### src/rtl/keypoint_collector.sv
// Packs FAST keypoints into a FWFT FIFO and closes each frame with a terminator record.
// Define KPC_FRAME_STATS_EN to add the kept/dropped counts to the terminator and to enable o_drop.
module keypoint_collector #(
  parameter int         DEPTH     = 64,
  parameter int         MAX_KP    = 500,
  parameter logic [7:0] SCORE_MIN = 8'd0
) (
  input  logic                     i_clk,
  input  logic                     i_rst,
  input  logic                     i_start,
  input  logic                     i_end,
  input  logic                     i_flag,
  input  logic [9:0]               i_x,
  input  logic [9:0]               i_y,
  input  logic [7:0]               i_score,
  input  logic [11:0]              i_cos,
  input  logic [11:0]              i_sin,
  output logic                     o_valid,
  input  logic                     i_ready,
  output logic [51:0]              o_data,
  output logic                     o_eof,
  output logic [9:0]               o_count,
  output logic [9:0]               o_drop,
  output logic [$clog2(DEPTH):0]   o_level,
  output logic                     o_busy
);

  localparam int AW = $clog2(DEPTH);
  localparam int LW = AW + 1;
  localparam logic [LW-1:0] LVL_FULL  = LW'(DEPTH);
  localparam logic [LW-1:0] LVL_KPMAX = LW'(DEPTH - 1);
  localparam logic [9:0]    KP_CAP    = 10'(MAX_KP);

  typedef enum logic [1:0] {S_IDLE, S_FRAME, S_TERM} state_t;

  state_t        state_reg;
  logic [9:0]    count_reg;
  logic [AW-1:0] wr_ptr_reg;
  logic [AW-1:0] rd_ptr_reg;
  logic [LW-1:0] level_reg;
  logic [52:0]   mem [DEPTH];

  logic          candidate;
  logic          room;
  logic          kp_push;
  logic          kp_drop;
  logic          term_push;
  logic          pop;
  logic          push;
  logic [51:0]   term_payload;
  logic [52:0]   wr_word;
  logic [52:0]   head_word;

  // A restart pulse takes priority over any pixel presented in the same cycle.
  always_comb begin
    candidate = (state_reg == S_FRAME) && !i_start && i_flag && (i_score >= SCORE_MIN);
    room      = (count_reg < KP_CAP) && (level_reg < LVL_KPMAX);
    kp_push   = candidate && room;
    kp_drop   = candidate && !room;
    term_push = (state_reg == S_TERM);
    pop       = (level_reg != '0) && i_ready;
    // Only a terminator can meet a full FIFO; it waits for nothing, so guard the write.
    push      = (kp_push || term_push) && ((level_reg != LVL_FULL) || pop);
    wr_word   = term_push ? {1'b1, term_payload}
                          : {1'b0, i_x, i_y, i_score, i_cos, i_sin};
  end

  always_ff @(posedge i_clk) begin
    if (i_rst) begin
      state_reg <= S_IDLE;
      count_reg <= '0;
    end else begin
      if (i_start) begin
        count_reg <= '0;
      end else if (kp_push) begin
        count_reg <= count_reg + 10'd1;
      end
      case (state_reg)
        S_IDLE:  if (i_start) state_reg <= S_FRAME;
        S_FRAME: if (!i_start && i_end) state_reg <= S_TERM;
        S_TERM:  state_reg <= i_start ? S_FRAME : S_IDLE;
        default: state_reg <= S_IDLE;
      endcase
    end
  end

`ifdef KPC_FRAME_STATS_EN
  logic [9:0] drop_reg;

  always_ff @(posedge i_clk) begin
    if (i_rst || i_start) begin
      drop_reg <= '0;
    end else if (kp_drop && (drop_reg != 10'h3FF)) begin
      drop_reg <= drop_reg + 10'd1;
    end
  end

  assign term_payload = {count_reg, drop_reg, 32'd0};
  assign o_drop       = drop_reg;
`else
  logic unused_drop;
  assign unused_drop  = kp_drop;
  assign term_payload = '0;
  assign o_drop       = '0;
`endif

  always_ff @(posedge i_clk) begin
    if (i_rst) begin
      wr_ptr_reg <= '0;
      rd_ptr_reg <= '0;
      level_reg  <= '0;
    end else begin
      if (push) wr_ptr_reg <= wr_ptr_reg + AW'(1);
      if (pop)  rd_ptr_reg <= rd_ptr_reg + AW'(1);
      if (push && !pop) begin
        level_reg <= level_reg + LW'(1);
      end else if (!push && pop) begin
        level_reg <= level_reg - LW'(1);
      end
    end
  end

  always_ff @(posedge i_clk) begin
    if (push) mem[wr_ptr_reg] <= wr_word;
  end

  // Head is gated so the outputs read as zero whenever the FIFO is empty.
  assign head_word = mem[rd_ptr_reg];
  assign o_valid   = (level_reg != '0);
  assign o_data    = o_valid ? head_word[51:0] : '0;
  assign o_eof     = o_valid && head_word[52];
  assign o_count   = count_reg;
  assign o_level   = level_reg;
  assign o_busy    = (state_reg != S_IDLE);

endmodule

### config.mk
export PLATFORM = ihp-sg13g2
export DESIGN_NAME = keypoint_collector
export DESIGN_NICKNAME = d
export VERILOG_FILES = /design/src/rtl/keypoint_collector.sv
export SDC_FILE = /design/constraint.sdc
export NUM_CORES = 2
export LEC_CHECK = 0
export BUFFER_PORTS_ARGS = -buffer_cell sg13g2_buf_4
export CORE_ASPECT_RATIO = 1.2
export CORE_MARGIN = 20
export CORE_UTILIZATION = 55
export DETAILED_ROUTE_END_ITERATION = 10
export PLACE_DENSITY = 0.8
export SLEW_MARGIN = 20
export SYNTH_ARGS = -nofsm -noshare
export SYNTH_HDL_FRONTEND = slang
export SYNTH_SLANG_ARGS = --single-unit
export TNS_END_PERCENT = 20
### constraint.sdc
create_clock -name i_clk -period 3.2 [get_ports i_clk]
set_input_delay 0.16 -clock i_clk [delete_from_list [all_inputs] [get_ports i_clk]]
set_output_delay 0.16 -clock i_clk [all_outputs]
set_load 0.01 [all_outputs]
Word level (Yosys, flattened, before mapping)
Memory sizes are Yosys's and may differ from the RTL's. A register that Yosys moved wholly into a read port is not among the register bits.
Index checks and enable logic that the tools add are counted.
- mux-type cells: 12
- equal/unequal tests: 5
- reductions and logical operators: 21
- $add $sub $neg: 5
- order comparisons: 2
- operators with widths (cell ; number):
    $mux 53 ; 1
    $mux 52 ; 1
    $mux 7 ; 2
    $add 6x1->6 const B ; 2
    $mux 6 ; 2
    $add 10x1->10 const B ; 1
    $logic_and 1x1->1 ; 10
    $lt 10x9->1 const B ; 1
    $add 7x1->7 const B ; 1
    $lt 7x6->1 const B ; 1
    $ne 7x7->1 const B ; 1
    $reduce_bool 7->1 ; 1
    $sub 7x1->7 const B ; 1
    $pmux 2 s3 ; 1
    $mux 2 ; 2
    $reduce_bool 2->1 ; 2
    $logic_not 1->1 ; 3
    $mux 1 ; 3
    $eq 2x1->1 const B ; 1
    $eq 2x2->1 const B ; 1
    $logic_not 2->1 ; 1
    $logic_or 1x1->1 ; 2
    $ne 2x1->1 const B ; 1
    $ne 2x2->1 const B ; 1
    other kinds (2) ; 2
- bits in registers: 31
- memory bits (writable): 3392
- bits of input ports: 58
- memories: 1
- memory list (name ; depth ; bits a word ; read ports ; clocked after Yosys merged registers in ; write ports ; line ; RTL):
    mem ; 64 ; 53 ; 1 ; 1 ; 1 ; 41 ; logic [52:0] mem [DEPTH];

Longest topological paths before layout
- depth in word-level cells: 10
- mapped depth: 13
- mapped depth without buffers: 7

Worst setup path after synthesis
OpenSTA, ideal clock, no wires.
- kind: reg-to-reg
- start point: reg state_reg[0]
- end point: mem mem[8][10]
- path buffers: 7
- clock period less this slack: 1.728 ns
- arrival time: 1.610 ns
- setup slack: 1.472 ns
- stages on the path, launching flop included: 14
- cell sequence: dfrbpq_1 -> buf_16 -> nor2b_2 -> nand4_1 -> buf_4 -> or3_1 -> buf_8 -> buf_16 -> a221oi_1 -> buf_8 -> nand2_2 -> buf_16 -> buf_16 -> mux2_1
- word-level cells in the longest chain between the ends: 8
- elaborated cells on any way between the ends: 10
- those cells by class: 2 x eq/ne; 3 x mux; 5 x reduce/logical
- RTL lines (item ; line ; RTL):
    start: declaration ; 36 ; state_t state_reg;
    start signal: assignment ; 81 ; S_TERM: state_reg <= i_start ? S_FRAME : S_IDLE;
    $eq 2x1->1 ; 56 ; candidate = (state_reg == S_FRAME) && !i_start && i_flag && (i_score >= SCORE_MIN);
    $logic_and 1x1->1 (2 in a row) ; 56 ;
    $logic_and 1x1->1 ; 58 ; kp_push = candidate && room;
    $logic_or 1x1->1 ; 63 ; push = (kp_push || term_push) && ((level_reg != LVL_FULL) || pop);
    $logic_and 1x1->1 ; 63 ;
    $mux 1 ; 124 ; if (push) mem[wr_ptr_reg] <= wr_word;
    $mux 1 (implied by the code) ; 124 ;
    end: declaration ; 41 ;
Parallel ways exist; a longest one is shown, timed or not.

==> impl_metrics.env <==
export IMPL_cpMostUsedCell="buf_2"
export IMPL_drc_errors=0
export IMPL_num_rows=212
export IMPL_finClkSkew_ns=0.0250
export IMPL_cts_sinks=3429
export IMPL_required_ns=3.04
export IMPL_worstSetupEndpoint="o_data[22]"
export IMPL_layout_drive_gt1_share_pct=8.78
export IMPL_dp_hpwl_mm=524
export IMPL_synth_seq_cells=3429
export IMPL_pwr_share_clk_pct=34.4
export IMPL_vias_per_cell=6.55
export IMPL_netlist_instances=10600
export IMPL_p_switching_mw=18.8
export IMPL_rsz0062_at_grt="true"
export IMPL_final_common_cell="mux2_1"
export IMPL_wl_metal4_mm=38.5
export IMPL_antenna_found_initial=22
export IMPL_violations="max-fanout violations"
export IMPL_wl_metal3_mm=308
export IMPL_clockBufferDepth=4
export IMPL_synth_cell_types=37
export IMPL_syn2layout_area_growth_pct=15.4
export IMPL_drt_initial_drc_count=7243
export IMPL_fin_crit_sh_pct=95.3
export IMPL_power_frac_seq_pct=55.5
export IMPL_cts_made_buffers=502
export IMPL_r2r_end="mem[19][26]"
export IMPL_grt_ovfl_total=0
export IMPL_fp_coreArea_um2=539000
export IMPL_ys_seq_area_share_pct=56.2
export IMPL_hold_viol_final=0
export IMPL_crit_path_end_kind="primary output"
export IMPL_largest_reg_flops=3392
export IMPL_r2r_slack_ns=0.28
export IMPL_comb_power_share_pct=10.1
export IMPL_ir_worst_vdd_v=0.0115
export IMPL_path_clk_slew_ns=0.03
export IMPL_clock_root_buffer="buf_16"
export IMPL_start_util_pct=55.5
export IMPL_clk_latency_ns=0.49
export IMPL_relSlewSlack_pct=64.0
export IMPL_r2r_start="state_reg[0]"
export IMPL_gp_congestion=0.503
export IMPL_run_status="finished, violations left"
export IMPL_regMostFlops="mem"
export IMPL_n_tap_cell=0
export IMPL_grt_max_degree=9
export IMPL_p_int_mw=87.4
export IMPL_die_h_um=848
export IMPL_htreeDepth=6
export IMPL_crit_type="flip-flop to primary output"
export IMPL_io_pins=140
export IMPL_mappedNetlistArea_um2=299000
export IMPL_setup_viol=0
export IMPL_drv_fanout=2
export IMPL_min_path_type="input port to flip-flop"
export IMPL_crit_chain="buf_2 -> buf_2 -> buf_1 -> nor2_1 -> a22oi_1 -> nand3_1 -> and4_1 -> nor4_1 -> buf_4"
export IMPL_slowest_delay_ns=0.50
export IMPL_cp_max_fo=8
export IMPL_synth_ff_type="dfrbpq_1"
export IMPL_startpoint_type="flip-flop"
export IMPL_firstDrtPassIters=7
export IMPL_switching_share_pct=17.7
export IMPL_grt_pass1_vias=102000
export IMPL_p_per_area_nw_per_um2=308
export IMPL_die_x_um=713
export IMPL_fin_setup_tns_ns=0
export IMPL_synth_area_per_cell_um2=28.2
export IMPL_io_buffers=129
export IMPL_track_usage_pct=14.3
export IMPL_num_vias=100000
export IMPL_p_leak_nw=14700
export IMPL_totalWireLength_mm=700
export IMPL_wl_per_cell_um=45.8
export IMPL_grt_pass1_wl_mm=961
export IMPL_post_route_min_period_ns=3.05
export IMPL_whs_ns=0.180
export IMPL_slew_violations=0
export IMPL_route_layer_metal2_wl_mm=352
export IMPL_mostFrequentLayoutCells="mux2_1 (3575), tiehi (3429), dfrbpq_1 (3425), buf_1 (1207), mux4_1 (776)"
export IMPL_worst_pin_slew_ns=0.902
export IMPL_detail_route_antenna_nets=0
export IMPL_cts_tree="built"
export IMPL_cp_data_arrival_time_ns=2.89
export IMPL_nNetsFinal=15300
export IMPL_cpMaxStageDelayCell="nor4_1"
export IMPL_drv_cap=0
export IMPL_rr_worst_depth=10
export IMPL_die_area_um2=604000
export IMPL_max_freq_ghz=0.328
export IMPL_synth_warnings=1
per-layer routing:
| layer | GRT usage (%) | vias to the layer above | part of all wire, % |
|---|---|---|---|
| Metal1 | - | 48300 | - |
| Metal2 | 34.5 | 48200 | 50 |
| Metal3 | 22.9 | 3486 | 44 |
| Metal4 | 1.06 | 141 | 5.5 |
| Metal5 | 0.0391 | - | 0.26 |
per-stage QoR:
stage | setup WS [ns] | area, um^2 | util [%] | total power, mW | cells
after floorplan | 1.47 | 324000 | - | 66.2 | 14000
after detailed placement | 0.186 | 320000 | 59.4 | 69.8 | 14700
final | 0.152 | 345000 | 64.0 | 106 | 15300
after CTS | -0.0773 | 344000 | 63.9 | 106 | 15300
after global placement | 0.133 | 320000 | 59.4 | 69.7 | 14700
after global routing | -0.119 | 345000 | 64.0 | 108 | 15300
area by class of cell:
class                   instances  area [um^2]
fillers                     23400       194000
multi-input cells            5914       109000
flip-flops and latches       3429       168000
inverters                      16         90.7
repair buffers               1966        18600
clock buffers                 522        23700
tie cells                    3439        25000
diodes                          7         38.1
cells by family (layout without fill, tap and decap cells):
logic type	Yosys count	after routing	share of synthesized area [%]
xor gates and xnor gates	17	17	0.0826
other	2	3446	0.00486
AOI/OAI and AO/OA	632	632	2.14
and+or+nand+nor	914	914	2.76
buffers and inverters	1267	2504	7.21
muxes	4351	4351	31.6
DFF	3429	3429	56.2
Yosys cell counts, drive strengths merged, types with 67 or more instances:
library cell  instances  area, um^2
a21oi                95         862
nand2b              303        2750
nor2                138        1000
dfrbpq             3429      168000
mux2               3575       64900
and2                 76         689
o21ai               313        2840
a22oi               148        1610
mux4                776       29600
nand2               159        1380
buf                1251       21500
nand3                67         608
worst max-delay path: cells and delay by family, from the launching register on:
kind / cells / cell delay [ns]
compound gates: 1 / 0.12
flops: 1 / 0.29
simple gates: 4 / 1.14
buf+inv: 4 / 0.85
power groups by stage:
| stage | clock network (mW) | registers [mW] | logic, mW |
|---|---|---|---|
| 3_3_place_gp | 0 | 59.4 | 10.3 |
| 6_report | 36.6 | 58.9 | 10.7 |
| 2_1_floorplan | 0 | 59.3 | 6.87 |
| 3_5_place_dp | 0 | 59.4 | 10.4 |
| 4_1_cts | 36.2 | 58.9 | 10.5 |
| 5_1_grt | 37.7 | 59.0 | 11.3 |
how the worst min path moves through the flow:
stage | start | to | slack (ns) | cells past startpoint
floorplan | i_end | state_reg[1] | 0.25 | 1
global placement | o_count[9] | o_count[9] | 0.28 | 1
detailed placement | o_count[9] | o_count[9] | 0.29 | 1
CTS | i_sin[11] | mem[46][11] | 0.01 | 3
global route | i_cos[8] | mem[42][20] | 0.004 | 3
finish | i_cos[11] | mem[57][23] | 0.18 | 3
repair_timing:
action,4_1_cts,5_1_grt
pin swaps,6,15
endpoints found under the setup margin,50,50
resized for setup,54,113
hold endpoints to repair,174,0
setup buffers,3,0
hold buffers,40,0
(Power assumes the default switching activity.)
